### src/rtl/ball_vertical_bounce_if.sv
// Bundles the signals between the VGA timing generator, the vertical ball generator and the vertical bounce block.
// BALL_BOUNCE_COUNT_EN adds the 8-bit bounce counter output.
interface ball_vertical_bounce_if;
  logic       i_HReset;
  logic       i_VBlank;
  logic       i_Ball_Video;
  logic       o_VDir;
  logic       o_Bounce;
`ifdef BALL_BOUNCE_COUNT_EN
  logic [7:0] o_Bounce_Count;

  modport master (
    output i_HReset, i_VBlank, i_Ball_Video,
    input  o_VDir, o_Bounce, o_Bounce_Count
  );
  modport slave (
    input  i_HReset, i_VBlank, i_Ball_Video,
    output o_VDir, o_Bounce, o_Bounce_Count
  );
`else
  modport master (
    output i_HReset, i_VBlank, i_Ball_Video,
    input  o_VDir, o_Bounce
  );
  modport slave (
    input  i_HReset, i_VBlank, i_Ball_Video,
    output o_VDir, o_Bounce
  );
`endif
endinterface

### src/rtl/ball_vertical_bounce.sv
// Vertical ball direction: latches top/bottom edge contact during the visible frame, commits a reversal at VBLANK start.
// Define BALL_BOUNCE_COUNT_EN to add a wrapping 8-bit count of committed bounces.
module ball_vertical_bounce #(
  parameter int unsigned p_LINES     = 480,
  parameter bit          p_INIT_VDIR = 1'b1
) (
  input  logic                  i_Clk,
  input  logic                  i_Reset,
  ball_vertical_bounce_if.slave bus
);

  localparam logic [9:0] LAST_LINE = 10'(p_LINES - 1);

  typedef enum logic [1:0] {
    S_WAIT_FRAME,
    S_ACTIVE,
    S_DECIDE,
    S_BLANK
  } state_t;

  state_t     state_q, state_d;
  logic       vblank_q;
  logic [9:0] line_q, line_d;
  logic       top_hit_q, top_hit_d;
  logic       bot_hit_q, bot_hit_d;
  logic       vdir_q, vdir_d;
  logic       bounce_q, bounce_d;
  logic       vb_rise, vb_fall;

  assign vb_rise = bus.i_VBlank & ~vblank_q;
  assign vb_fall = ~bus.i_VBlank & vblank_q;

  // Saturates on the last visible line so extra HResets can never alias back to line 0.
  always_comb begin
    line_d = line_q;
    if (bus.i_VBlank) begin
      line_d = '0;
    end else if (bus.i_HReset && (line_q != LAST_LINE)) begin
      line_d = line_q + 10'd1;
    end
  end

  always_comb begin
    state_d   = state_q;
    top_hit_d = top_hit_q;
    bot_hit_d = bot_hit_q;
    vdir_d    = vdir_q;
    bounce_d  = 1'b0;
    case (state_q)
      S_WAIT_FRAME: begin
        if (vb_fall) state_d = S_ACTIVE;
      end
      S_ACTIVE: begin
        if (bus.i_Ball_Video && (line_q == '0))        top_hit_d = 1'b1;
        if (bus.i_Ball_Video && (line_q == LAST_LINE)) bot_hit_d = 1'b1;
        if (vb_rise) state_d = S_DECIDE;
      end
      S_DECIDE: begin
        // Only the edge in the direction of travel can reverse the ball.
        if (vdir_q && bot_hit_q) begin
          vdir_d   = 1'b0;
          bounce_d = 1'b1;
        end else if (!vdir_q && top_hit_q) begin
          vdir_d   = 1'b1;
          bounce_d = 1'b1;
        end
        state_d = S_BLANK;
      end
      S_BLANK: begin
        top_hit_d = 1'b0;
        bot_hit_d = 1'b0;
        if (vb_fall) state_d = S_ACTIVE;
      end
      default: state_d = S_WAIT_FRAME;
    endcase
  end

  always_ff @(posedge i_Clk) begin
    if (i_Reset) begin
      state_q   <= S_WAIT_FRAME;
      vblank_q  <= 1'b1;
      line_q    <= '0;
      top_hit_q <= 1'b0;
      bot_hit_q <= 1'b0;
      vdir_q    <= p_INIT_VDIR;
      bounce_q  <= 1'b0;
    end else begin
      state_q   <= state_d;
      vblank_q  <= bus.i_VBlank;
      line_q    <= line_d;
      top_hit_q <= top_hit_d;
      bot_hit_q <= bot_hit_d;
      vdir_q    <= vdir_d;
      bounce_q  <= bounce_d;
    end
  end

  assign bus.o_VDir   = vdir_q;
  assign bus.o_Bounce = bounce_q;

`ifdef BALL_BOUNCE_COUNT_EN
  logic [7:0] cnt_q, cnt_d;

  assign cnt_d = cnt_q + 8'(bounce_d);

  always_ff @(posedge i_Clk) begin
    if (i_Reset) begin
      cnt_q <= '0;
    end else begin
      cnt_q <= cnt_d;
    end
  end

  assign bus.o_Bounce_Count = cnt_q;
`endif

endmodule

### src/flat_wrapper.sv
// flat-port wrapper written by rule: the top's interface ports become plain ports
module ball_vertical_bounce_flat 
#(
  parameter int unsigned p_LINES     = 480,
  parameter bit          p_INIT_VDIR = 1'b1
)
  (i_Clk, i_Reset, bus_i_HReset, bus_i_VBlank, bus_i_Ball_Video, bus_o_VDir, bus_o_Bounce);
  ball_vertical_bounce_if bus_i ();
  input  logic i_Clk;
  input  logic i_Reset;
  input wire logic [$bits(bus_i.i_HReset)-1:0] bus_i_HReset;
  input wire logic [$bits(bus_i.i_VBlank)-1:0] bus_i_VBlank;
  input wire logic [$bits(bus_i.i_Ball_Video)-1:0] bus_i_Ball_Video;
  output wire logic [$bits(bus_i.o_VDir)-1:0] bus_o_VDir;
  output wire logic [$bits(bus_i.o_Bounce)-1:0] bus_o_Bounce;
  assign bus_i.i_HReset = bus_i_HReset;
  assign bus_i.i_VBlank = bus_i_VBlank;
  assign bus_i.i_Ball_Video = bus_i_Ball_Video;
  assign bus_o_VDir = bus_i.o_VDir;
  assign bus_o_Bounce = bus_i.o_Bounce;
  ball_vertical_bounce #(.p_LINES(p_LINES), .p_INIT_VDIR(p_INIT_VDIR)) u_core (.i_Clk(i_Clk), .i_Reset(i_Reset), .bus(bus_i));
endmodule
### config.mk
export PLATFORM = asap7
export DESIGN_NAME = ball_vertical_bounce_flat
export DESIGN_NICKNAME = d
export VERILOG_FILES = /design/src/rtl/ball_vertical_bounce_if.sv /design/src/rtl/ball_vertical_bounce.sv /design/src/flat_wrapper.sv
export SDC_FILE = /design/constraint.sdc
export NUM_CORES = 1
export LEC_CHECK = 0
export BUFFER_PORTS_ARGS = -buffer_cell BUFx2_ASAP7_75t_R
export CORE_AREA = 1 1 6.3 6.5
export CORNER = WC
export CTS_BUF_LIST = BUFx8_ASAP7_75t_R
export CTS_CLUSTER_DIAMETER = 5
export CTS_CLUSTER_SIZE = 24
export DETAILED_ROUTE_END_ITERATION = 12
export DIE_AREA = 0 0 7.3 7.5
export GPL_TIMING_DRIVEN = 0
export PLACE_DENSITY = 0.65
export SYNTH_ARGS = -nofsm -noshare
export SYNTH_HDL_FRONTEND = slang
export SYNTH_SLANG_ARGS = --single-unit
### constraint.sdc
# times in ps, capacitances in fF
create_clock -name i_Clk -period 1000 [get_ports i_Clk]
set_input_delay 50 -clock i_Clk [delete_from_list [all_inputs] [get_ports i_Clk]]
set_output_delay 50 -clock i_Clk [all_outputs]
set_load 1 [all_outputs]
==> results of run 1 <==
registers in the layout, summed over array words and instances (netlist names):
register             count
u_core.state_q           2
u_core.vblank_q          1
u_core.top_hit_q         1
u_core.bot_hit_q         1
u_core.line_q           10
u_core.bus.o_Bounce      1
u_core.bus.o_VDir        1
critical path, cell delays in order, from the launching register on:
cell and delay, ps:
DFFHQNx1_ASAP7_75t_R 105, OR4x2_ASAP7_75t_R 92, OR4x2_ASAP7_75t_R 94, AND3x2_ASAP7_75t_R 42, OA211x2_ASAP7_75t_R 50, BUFx6f_ASAP7_75t_R 27
power by group:
| group | leakage (uW) | internal [uW] | switching, uW |
|---|---|---|---|
| Sequential | 0.0450 | 16.2 | 0.326 |
| Combinational | 0.121 | 0.851 | 1.00 |
| Clock | 0.0103 | 8.12 | 5.24 |
| Total | 0.176 | 25.2 | 6.57 |
logic make-up after synthesis:
| kind of cell | after synthesis |
|---|---|
| adders and majority gates | 1 |
| AOI/OAI and AO/OA | 20 |
| xor gates and xnor gates | 2 |
| and+or+nand+nor | 35 |
| DFF | 17 |
| buffers and inverters | 18 |
cell type report:
class                   count  area, um^2
clock buffers               3      0.5249
multi-input cells          58       6.197
well taps                  40       1.166
fillers                   143       14.04
plain buffers               2      0.2187
repair buffers              6      0.4374
flip-flops and latches     17       4.957
clock inverters             1     0.04374
inverters                  16      0.6998
per-layer routing:
layer | global-route usage | vias to the layer above
M7 | 0 | -
M6 | 0 | 0
M5 | 0.01294 | 0
M4 | 0.02613 | 5
M3 | 0.09153 | 18
M2 | 0.1041 | 409
M1 | - | 336
synth_stat cells:
master	instances
INVx1_ASAP7_75t_R	16
NOR2x1_ASAP7_75t_R	4
AO31x2_ASAP7_75t_R	1
AND3x2_ASAP7_75t_R	1
MAJx2_ASAP7_75t_R	1
OA211x2_ASAP7_75t_R	2
AOI21x1_ASAP7_75t_R	2
NAND3x1_ASAP7_75t_R	1
OR4x1_ASAP7_75t_R	1
OR2x2_ASAP7_75t_R	3
AOI211x1_ASAP7_75t_R	1
AND2x2_ASAP7_75t_R	4
OA31x2_ASAP7_75t_R	1
AND4x1_ASAP7_75t_R	4
OR3x1_ASAP7_75t_R	4
AO32x1_ASAP7_75t_R	1
DFFHQNx1_ASAP7_75t_R	17
OAI21x1_ASAP7_75t_R	2
AND3x1_ASAP7_75t_R	5
NAND2x1_ASAP7_75t_R	4
XNOR2x2_ASAP7_75t_R	1
OR4x2_ASAP7_75t_R	3
NOR3x1_ASAP7_75t_R	1
XOR2x2_ASAP7_75t_R	1
BUFx2_ASAP7_75t_R	1
AO21x1_ASAP7_75t_R	7
BUFx6f_ASAP7_75t_R	1
OA21x2_ASAP7_75t_R	3
metrics by stage:
stage / area [um^2] / cells / total power, uW
after floorplan: 12.07 / 93 / 18.49
after global placement: 13.68 / 139 / 19.06
after detailed placement: 13.68 / 139 / 19.07
after CTS: 14.24 / 143 / 32.03
after global routing: 14.24 / 143 / 32.55
final: 14.24 / 143 / 31.92
worst max-delay path by stage:
stage                startpoint               end  slack, ps  cells after the start
2_1_floorplan  u_core.line_q[0]  u_core.line_q[1]        602                      5
3_3_place_gp   u_core.line_q[0]  u_core.line_q[1]        587                      5
3_5_place_dp   u_core.line_q[0]  u_core.line_q[1]        586                      5
4_1_cts        u_core.line_q[0]  u_core.line_q[1]        587                      5
5_1_grt        u_core.line_q[0]  u_core.line_q[1]        578                      5
6_report       u_core.line_q[0]  u_core.line_q[1]        586                      5
==> metrics.sh, run 1 <==
WORST_HOLD_PATH_TYPE='in2reg'
CP-START-KIND='flop'
DIE_WIDTH_UM=7.300
GRTUSAGETOTAL=0.04773
FLOORPLAN.DIE_AREA_UM2=54.75
WORST_CLOCK_SKEW_PS=2.125
IR_WORST_VDD_mV=1.559
TIMING.HOLD.WS_PS=4.611
CTS-BUFFERS-INSERTED=3
ANTENNA-DIODE-COUNT=0
CRIT_PATH_END_KIND='flop'
PLACEMENT.SETUP.WORST_SLACK_PS=586.3
TIMING.FINAL.WS_SETUP_PS=586.0
YOSYS.AREA_SHARE.XOR_XNOR=0.02657
YS_WARN_COUNT=1
TOTAL_LENGTH_OF_ROUTED_M3_WIRES_UM=96
MAX-SLEW-MARGIN-REL=0.6893
TRITONCTS_NUM_SINKS=17
INITIAL_CORE_UTIL=0.4268
PLACE_CONGESTION=0.4589
DRT_ITER0_MARKERS=33
SYNTH.NET_COUNT=98
WL_UM=190
CTS.REPAIR_TIMING.SETUP_BUFFER_COUNT=0
DRT-PASS1-ITER-COUNT=3
R2R-START='u_core.line_q[0]'
VIAS_PER_CELL=5.371
TIGHTEST_SLEW_PS=99.42
SETUP_SLACK_OF_THE_MOST_CRITICAL_REG_TO_REG_PATH_PS=586
SIMPLE_GATE_FRACTION_OF_SYNTH_AREA=0.2802
PLACE.DETAILED.HPWL_UM=142
POST_ROUTE_FRACTION_OF_THE_PERIOD_CONSUMED_BY_THE_CRITICAL_PATH=0.4140
AVGSYNTHCELLAREA_UM2=0.1298
FINAL_SETUP_TNS_PS=0
TIMING.CRITICAL_PATH.REQUIRED_PS=1061
FP.COREAREA_UM2=28.29
RUN_STATUS='finished clean'
ROW_COUNT=20
DRT_DRC_VIOLATIONS_LEFT=0
FF2FF_PATH_DEPTH=5
NUMBER_OF_GLOBAL_ROUTE_VIAS_BEFORE_REPAIR=764
SYNTH.DISTINCT_CELLS=28
SYNTH.LARGEST_AREA_CELL='DFFHQNx1_ASAP7_75t_R'
WORSTPATHARRIVAL_PS=475
GRT_MAX_DEGREE=10
CTS-ROOT-BUF='BUFx8_ASAP7_75t_R'
SETUP_VIOLATIONS=0
MOSTFREQUENTLAYOUTCELLS='INVx1_ASAP7_75t_R, DFFHQNx1_ASAP7_75t_R, AO21x1_ASAP7_75t_R, BUFx2_ASAP7_75t_R, AND3x1_ASAP7_75t_R'
WORST_HOLD_PATH.ENDPOINT='u_core.state_q[0]'
MAXCAPVIOLATIONS=0
HOLD_DEPTH=2
SYNTH-COMPOUND-AREA-SHARE=0.1957
DIE_H_UM=7.500
VIA_COUNT_OF_THE_ROUTED_DESIGN=768
SYNTH_TOP_CELL_AREA_SHARE=0.4106
DRIVE_GT1_FRAC=0.3107
GR-TOTAL-OVERFLOW=0
TIMING.CRITICAL_PATH.FANOUT_MAX=6
POST_SYNTH_INST_COUNT=93
BOUNDARYPINS=7
DRTANTENNAVIOLNETS=0
SYNTH.FF_LATCH_COUNT=17
MIN_PERIOD_PS=414.0
RSZ_0062_RAISED_AFTER_GLOBAL_ROUTING='no'
CTS.REPAIR.RESIZED=0
CTS.REPORTEDPATHS.CLKPINSLEW_PS=21
CTS_BUFFER_DEPTH=2
POWER_PER_CELL_AREA_mW_PER_MM2=2241
SYNTH_FA_HA_AREA_FRAC=0.01087
ROUTE.LAYER.M2.WL_UM=76
CLK_LATENCY_PS=62
WORSTSETUPPATHTYPE='reg2reg'
NETLIST_TOP_CELLS_AREA='DFFHQNx1_ASAP7_75t_R, INVx1_ASAP7_75t_R, AO21x1_ASAP7_75t_R, AND3x1_ASAP7_75t_R, AND4x1_ASAP7_75t_R'
SEQ_AREA_FRAC_SYNTH=0.4106
HOLD_PATH_STARTPOINT='i_Reset'
SYNTHESIS.AREA_UM2=12.07
SYNTH_COMB_AREA_LEADER='simple AND/OR/NAND/NOR gates'
TIMING.RR.END='u_core.line_q[1]'
HTREE_LEVELS=1
POWER.LEAKAGE_uW=0.1761
GLOBAL_ROUTE_WIRE_LENGTH_BEFORE_REPAIR_UM=327
WIRE_PER_INST_UM=1.329
MAX_CLOCK_FREQ_MHz=2415
PORT_BUFFERS=6
CTS_TREE='built'
LAYOUT.NETS=109
TOTAL_LENGTH_OF_ROUTED_M4_WIRES_UM=10
HOLD_VIOL=0
MAXUSEDROUTINGLAYER='M5'
AREAGROWTHSYNTHTOFINISH_PCT=18.00
FINAL_MAX_SLEW_VIOL_COUNT=0
FINAL_UTIL=0.5036
HOLDBUFCOUNTCTS=0
No activity file was read; power rests on OpenSTA's default activity.
==> inputs of run 2 (changes only) <==
Settings changed: ABC_AREA from default to 1, CORE_AREA 1 1 6.3 6.5 to 1 1 6.7 6.9, DIE_AREA 0 0 7.3 7.5 to 0 0 7.7 7.9, PLACE_DENSITY 0.65 to 0.67.
Clock period 1000 ps to 380 ps, I/O delays scaled along.
==> run 2 against run 1 <==
The flow now finishes with violations (hold timing). Clock power grew to 2.8 times the previous value. Sequential share of layout area fell by 5.5 points. Die area up 11%. Register-to-register slack got worse by 560 ps. Non-clock buffer count is 9 higher. Cell count increased by 20%. Synthesized area is 15% higher. Cell area grew 19%. Synthesized cell count increased by 19%. Via count increased by 11%. Clock-buffer cell count stayed put. First-iteration DRC count fell by 76%. Critical endpoint is now u_core.line_q[6].
==> metrics.sh, run 2 <==
RUN_STATUS='finished, violations left'
FAILED_CHECKS='hold timing'
GRTUSAGETOTAL=0.04801
GR-USAGE-M3=0.1007
CTS_TREE='built'
MOST_FREQUENTLY_USED_CELL_TYPE_IN_THE_POST_SYNTHESIS_NETLIST='DFFHQNx1_ASAP7_75t_R'
AVGSYNTHCELLAREA_UM2=0.1256
TIMING.CRITICAL_PATH.CELLS='NOR2x2, NAND2x2, INVx1, NAND2x1, XOR2x2, NAND2x1, AOI21x1'
POST_SYNTH_INST_COUNT=111
DRT_ITER0_MARKERS=8
POWER.LEAKAGE_uW=0.2059
DIE_WIDTH_UM=7.700
GR-USAGE-M4=0.01709
POWER.INTERNAL_uW=68.12
PORT_BUFFERS=6
GRT_BUSIEST_LAYER='M3'
TIMING.CRITICAL_PATH.REQUIRED_PS=420
MAX-SLEW-MARGIN-REL=0.5309
MIN_PERIOD_PS=358.3
REGISTER_BANK_WITH_THE_MOST_FLOPS='u_core.line_q'
FLOORPLAN.DIE_AREA_UM2=60.83
NUMPLACEDINSTANCES=159
GLOBAL_ROUTE_WIRE_LENGTH_BEFORE_REPAIR_UM=372
MOSTFREQUENTLAYOUTCELLS='DFFHQNx1_ASAP7_75t_R, INVx1_ASAP7_75t_R, BUFx2_ASAP7_75t_R, NOR2x1_ASAP7_75t_R'
CRIT_PATH_END_KIND='flop'
STANDARD_CELL_WITH_THE_MAXIMUM_STAGE_DELAY_ON_THE_CRITICAL_PATH='DFFHQNx1_ASAP7_75t_R'
INITIAL_CORE_UTIL=0.4335
SYNTH_COMMONEST_CELLS='DFFHQNx1_ASAP7_75t_R, INVx1_ASAP7_75t_R, NAND2x1_ASAP7_75t_R, NOR2x1_ASAP7_75t_R, AOI21x1_ASAP7_75t_R'
POWER_SWITCHING_SHARE=0.2306
REG.LARGEST.LIST='u_core.line_q x10, u_core.state_q x2'
NUMBER_OF_GLOBAL_ROUTE_VIAS_BEFORE_REPAIR=925
CTS-ROOT-BUF='BUFx8_ASAP7_75t_R'
BOUNDARYPINS=7
AREAGROWTHSYNTHTOFINISH_PCT=21.55
SEQ_AREA_FRAC_SYNTH=0.3556
CP-START-KIND='flop'
DIE_H_UM=7.900
HOLD_VIOL=1
RSZ_0062_RAISED_AFTER_GLOBAL_ROUTING='no'
NETLIST_TOP_CELLS_AREA='DFFHQNx1_ASAP7_75t_R, AOI21x1_ASAP7_75t_R, NAND2x1_ASAP7_75t_R, NOR2x1_ASAP7_75t_R, OAI21x1_ASAP7_75t_R'
GR-TOTAL-OVERFLOW=0
YS_WARN_COUNT=1
TIGHTEST_SLEW_PS=150.1
HTREE_LEVELS=1
CTS.REPAIR.RESIZED=0
POST_ROUTE_FRACTION_OF_THE_PERIOD_CONSUMED_BY_THE_CRITICAL_PATH=0.9428
PLACE_CONGESTION=0.4711
WIRE_PER_INST_UM=1.140
GRT_MAX_DEGREE=12
TRITONCTS_NUM_SINKS=17
MAX_CLOCK_FREQ_MHz=2791
CLOCK_POWER_SHARE=0.423
FP.COREAREA_UM2=32.15
SYNTH_TOP_CELL_AREA_SHARE=0.3556
VIA_COUNT_OF_THE_ROUTED_DESIGN=850
TIMING.HOLD.WS_PS=-0.1384
DRT-PASS1-ITER-COUNT=2
FINAL_MAX_SLEW_VIOL_COUNT=0
WORSTSETUPPATHTYPE='reg2reg'
POWER.NET_SWITCHING_uW=20.48
SHARE_SEQ_OF_TOTAL_POWER=0.488
FINAL-INSTANCE-COUNT-EXCL-FILL=171
SYNTHESIS.AREA_UM2=13.94
CRITPATHMAXSTAGEDELAY_PS=103
DRTANTENNAVIOLNETS=0
SETUP_VIOLATIONS=0
POWER_PER_CELL_AREA_mW_PER_MM2=5242
TIMING.CRITICAL_PATH.FANOUT_MAX=7
SYNTH.FF_LATCH_COUNT=17
WORST_CLOCK_SKEW_PS=2.216
DRT_DRC_VIOLATIONS_LEFT=0
LAYOUT.NETS=135
SYNTH.LARGEST_AREA_CELL='DFFHQNx1_ASAP7_75t_R'
POWER.SHARE.COMBINATIONAL=0.089
WORST_HOLD_PATH_TYPE='in2reg'
CTS_BUFFER_DEPTH=2
GR-USAGE-M2=0.1004
CTS-BUFFERS-INSERTED=3
SYNTH.DISTINCT_CELLS=23
YS.FLOP_TYPE='DFFHQNx1_ASAP7_75t_R'
LARGEST_REGISTER_FFS=10
WL_UM=195
ANTENNA-DIODE-COUNT=0
WORSTPATHARRIVAL_PS=398
IR_WORST_VDD_mV=3.096
POST_SYNTH_ARST_SHARE=0
PLACE.DETAILED.HPWL_UM=151.8
ROW_COUNT=21
FINAL_COMMON_CELL='DFFHQNx1_ASAP7_75t_R'
VIAS_PER_CELL=4.971
CRITICAL_PATH.MOST_COMMON_CELL='NAND2x1_ASAP7_75t_R'
CTS.REPORTEDPATHS.CLKPINSLEW_PS=22
FINAL_SETUP_TNS_PS=0
MAXCAPVIOLATIONS=0
CLK_LATENCY_PS=63
SYNTH.NET_COUNT=116
DRIVE_GT1_FRAC=0.3256
run 2: area by class of cell:
class / instances / area [um^2]
buffer: 3 / 0.2916
clock inverter: 1 / 0.08748
clock buffer: 3 / 0.5249
fill: 164 / 15.21
multi-input combinational: 75 / 7.990
sequential: 17 / 4.957
timing repair buffer: 14 / 1.108
inverter: 16 / 0.7582
tap: 42 / 1.225
run 2: through the flow:
stage,setup WS (ps),power [uW],utilization,instance area [um^2]
6_report,21.75,88.80,0.5270,16.94
2_1_floorplan,-1.847,50.03,-,14.00
3_5_place_dp,-35.34,51.49,0.4871,15.66
4_1_cts,2.439,89.20,0.5202,16.72
3_3_place_gp,-33.05,51.42,0.4871,15.66
5_1_grt,4.345,90.82,0.5270,16.94
run 2: path summary, 6_finish.rpt:
path | startpoint | endpoint | slack [ps] | cells after the start
worst min-delay path | i_Reset | u_core.state_q[0] | -0.1 | 3
worst max register to register | u_core.line_q[0] | u_core.line_q[6] | 22 | 7
worst max-delay path | u_core.line_q[0] | u_core.line_q[6] | 22 | 7
worst min register to register | u_core.top_hit_q | u_core.top_hit_q | 79 | 1
run 2: per-layer routing:
layer | share of wire | routed length (um)
M7 | 0 | 0
M6 | 0 | 0
M5 | 0.021 | 4
M4 | 0.072 | 14
M3 | 0.52 | 102
M2 | 0.38 | 74
run 2: kinds of logic after synthesis:
family,count (synthesis),synth area share
buf+inv,19,0.07531
simple gates,45,0.3128
flops,17,0.3556
xor+xnor,4,0.04603
compound gates,26,0.2103
run 2: worst max-delay path, delay by kind of cell (launching register included):
| family | cells | cell delay (ps) |
|---|---|---|
| AOI/OAI and AO/OA | 1 | 18 |
| xor gates and xnor gates | 1 | 43 |
| buffers and inverters | 1 | 32 |
| DFF | 1 | 103 |
| and+or+nand+nor | 4 | 137 |
run 2: power by group through the flow:
stage	sequential (uW)	combinational (uW)	clock, uW
6_report	43.3	7.94	37.5
5_1_grt	43.3	8.46	39.0
4_1_cts	43.4	7.62	38.2
3_5_place_dp	44.8	6.70	0
3_3_place_gp	44.8	6.63	0
2_1_floorplan	44.7	5.31	0
run 2: timing repair:
| action | in CTS | in global routing |
|---|---|---|
| setup buffers | 4 | 3 |
| endpoints found under the setup margin | 8 | 2 |
| hold buffers | 1 | 0 |
| hold endpoints to repair | 2 | 0 |
| pin swaps | 1 | 0 |
==> inputs of run 3 (changes only) <==
Settings changed: MAX_ROUTING_LAYER from default to M5, SETUP_SLACK_MARGIN from default to 20.0.
==> run 3 against run 2 <==
The flow now finishes without violations. Total power shrank 2.4%. Sequential share of layout area decreased by 0.10 points. Worst hold slack better by 0.60 ps. Clock skew grew 0.34 ps.
==> metrics.sh, run 3 (synthesized netlist as in run 2, its figures left out) <==
FINAL_MAX_SLEW_VIOL_COUNT=0
TIGHTEST_SLEW_PS=146.7
HOLD_DEPTH=3
AREAGROWTHSYNTHTOFINISH_PCT=21.97
CP.DEPTH=6
GRT_MAX_DEGREE=11
REPORT.POWER.TOTAL_uW=86.63
DRTANTENNAVIOLNETS=0
FINAL_SETUP_TNS_PS=0
FF2FF_PATH_DEPTH=6
POST_ROUTE_FRACTION_OF_THE_PERIOD_CONSUMED_BY_THE_CRITICAL_PATH=0.9135
GR-USAGE-M3=0.09590
TIMING.CRITICAL_PATH.REQUIRED_PS=422
MULTIINPUTGATEAREA_UM2=7.990
LARGEST_REGISTER_FFS=10
VIAS_PER_CELL=5.128
HOLD_VIOL=0
TRITONCTS_NUM_SINKS=17
TIMING.CRITICAL_PATH.CELLS='NOR2x1, NAND3x1, OAI21x1, BUFx6f, XNOR2x2, NOR2x1'
MOSTFREQUENTLAYOUTCELLS='DFFHQNx1_ASAP7_75t_R, INVx1_ASAP7_75t_R, BUFx2_ASAP7_75t_R, NOR2x1_ASAP7_75t_R'
INITIAL_CORE_UTIL=0.4335
CP-START-KIND='flop'
WORSTPATHARRIVAL_PS=389
GR-USAGE-M4=0.01846
LAYOUT.NETS=136
GR-USAGE-M2=0.08549
ANTENNA-DIODE-COUNT=0
FINAL_COMMON_CELL='DFFHQNx1_ASAP7_75t_R'
DRT-PASS1-ITER-COUNT=2
CTS_TREE='built'
PLACE_CONGESTION=0.4878
NUMBER_OF_GLOBAL_ROUTE_VIAS_BEFORE_REPAIR=876
MIN_PERIOD_PS=347.1
WORSTSETUPPATHTYPE='reg2reg'
REGISTER_BANK_WITH_THE_MOST_FLOPS='u_core.line_q'
CLK_LATENCY_PS=63
HTREE_LEVELS=1
WIRE_PER_INST_UM=1.105
DIE_WIDTH_UM=7.700
CRITPATHMAXSTAGEDELAY_PS=96
TIMING.CRITICAL_PATH.FANOUT_MAX=4
STANDARD_CELL_WITH_THE_MAXIMUM_STAGE_DELAY_ON_THE_CRITICAL_PATH='DFFHQNx1_ASAP7_75t_R'
DRT_DRC_VIOLATIONS_LEFT=0
ROUTE.LAYER.M2.WL_UM=74
CRIT_PATH_END_KIND='flop'
POWER_PER_CELL_AREA_mW_PER_MM2=5096
FILLER_CELL_COUNT=164
DRIVE_GT1_FRAC=0.3308
DRT_ITER0_MARKERS=5
IR_WORST_VDD_mV=2.639
BOUNDARYPINS=7
MAXCAPVIOLATIONS=0
RUN_STATUS='finished clean'
REG.LARGEST.LIST='u_core.line_q x10, u_core.state_q x2'
TOTAL_LENGTH_OF_ROUTED_M4_WIRES_UM=14
GRT_BUSIEST_LAYER='M3'
CRITICAL_PATH.MOST_COMMON_CELL='NOR2x1_ASAP7_75t_R'
CTS.REPORTEDPATHS.CLKPINSLEW_PS=21
GLOBAL_ROUTE_WIRE_LENGTH_BEFORE_REPAIR_UM=346
MAX_CLOCK_FREQ_MHz=2881
FLOORPLAN.DIE_AREA_UM2=60.83
CTS_BUFFER_DEPTH=2
PLACE.DETAILED.HPWL_UM=146.8
ROW_COUNT=21
WORST-PATH-BUF-INV=1
CTS-ROOT-BUF='BUFx8_ASAP7_75t_R'
GR-TOTAL-OVERFLOW=0
WORST_HOLD_PATH_TYPE='in2reg'
GRTUSAGETOTAL=0.05889
POWER.LEAKAGE_uW=0.2085
TOTAL_LENGTH_OF_ROUTED_M3_WIRES_UM=95
MAX-SLEW-MARGIN-REL=0.5415
CRITICAL_PATH.TOP_DELAY_FAMILY='flip-flops'
FINAL-SEQ-AREA_UM2=4.957
VIA_COUNT_OF_THE_ROUTED_DESIGN=882
WORST_CLOCK_SKEW_PS=2.555
CTS-BUFFERS-INSERTED=3
DIE_H_UM=7.900
SETUP_VIOLATIONS=0
CTS.REPAIR.RESIZED=0
FP.COREAREA_UM2=32.15
PORT_BUFFERS=6
RSZ_0062_RAISED_AFTER_GLOBAL_ROUTING='no'
WL_UM=190
## run 3: path summary, 6_finish.rpt
| path | from | to | slack, ps |
|---|---|---|---|
| min | i_Reset | u_core.state_q[0] | 0.5 |
| min reg2reg | u_core.top_hit_q | u_core.top_hit_q | 79 |
| max reg2reg | u_core.line_q[6] | u_core.line_q[0] | 33 |
| max | u_core.line_q[6] | u_core.line_q[0] | 33 |
## run 3: through the flow
step / cells / util / setup slack, ps / hold WS, ps / area [um^2]
3_3_place_gp: 159 / 0.4871 / -31.89 / 46.90 / 15.66
4_1_cts: 168 / 0.5170 / 24.21 / 1.436 / 16.62
2_1_floorplan: 111 / - / -1.096 / 10.32 / 14.00
6_report: 172 / 0.5288 / 32.88 / 0.4583 / 17.00
3_5_place_dp: 159 / 0.4871 / -35.94 / 47.52 / 15.66
5_1_grt: 172 / 0.5288 / 19.13 / 2.333 / 17.00
## run 3: timing repair
| action | 4_1_cts | 5_1_grt |
|---|---|---|
| hold buffers | 1 | 0 |
| endpoints found under the hold margin | 2 | 0 |
| setup endpoints to repair | 10 | 5 |
| setup buffers | 4 | 4 |
| pin swaps | 1 | 3 |
## run 3: tightest hold or removal path: cells and delay by family
kind / cells / cell delay [ps]
buffers and inverters: 2 / 49
AO/OA/AOI/OAI: 1 / 14
## run 3: layer usage
layer | share of wire | vias to the layer above
M5 | 0.026 | 0
M4 | 0.074 | 7
M1 | - | 390
M7 | 0 | -
M6 | 0 | 0
M2 | 0.39 | 458
M3 | 0.50 | 27
## run 3: area by class of cell
cell class / count / share of cell area
sequential: 17 / 0.2916
timing repair buffer: 15 / 0.07033
multi-input combinational: 75 / 0.4700
tap: 42 / 0.07204
clock inverter: 1 / 0.003431
clock buffer: 3 / 0.03087
inverter: 16 / 0.04460
buffer: 3 / 0.01715
## run 3: power by group
group / internal [uW] / switching (uW)
logic: 3.22 / 4.39
clock network: 21.5 / 14.1
registers: 42.7 / 0.536
total: 67.4 / 19.0
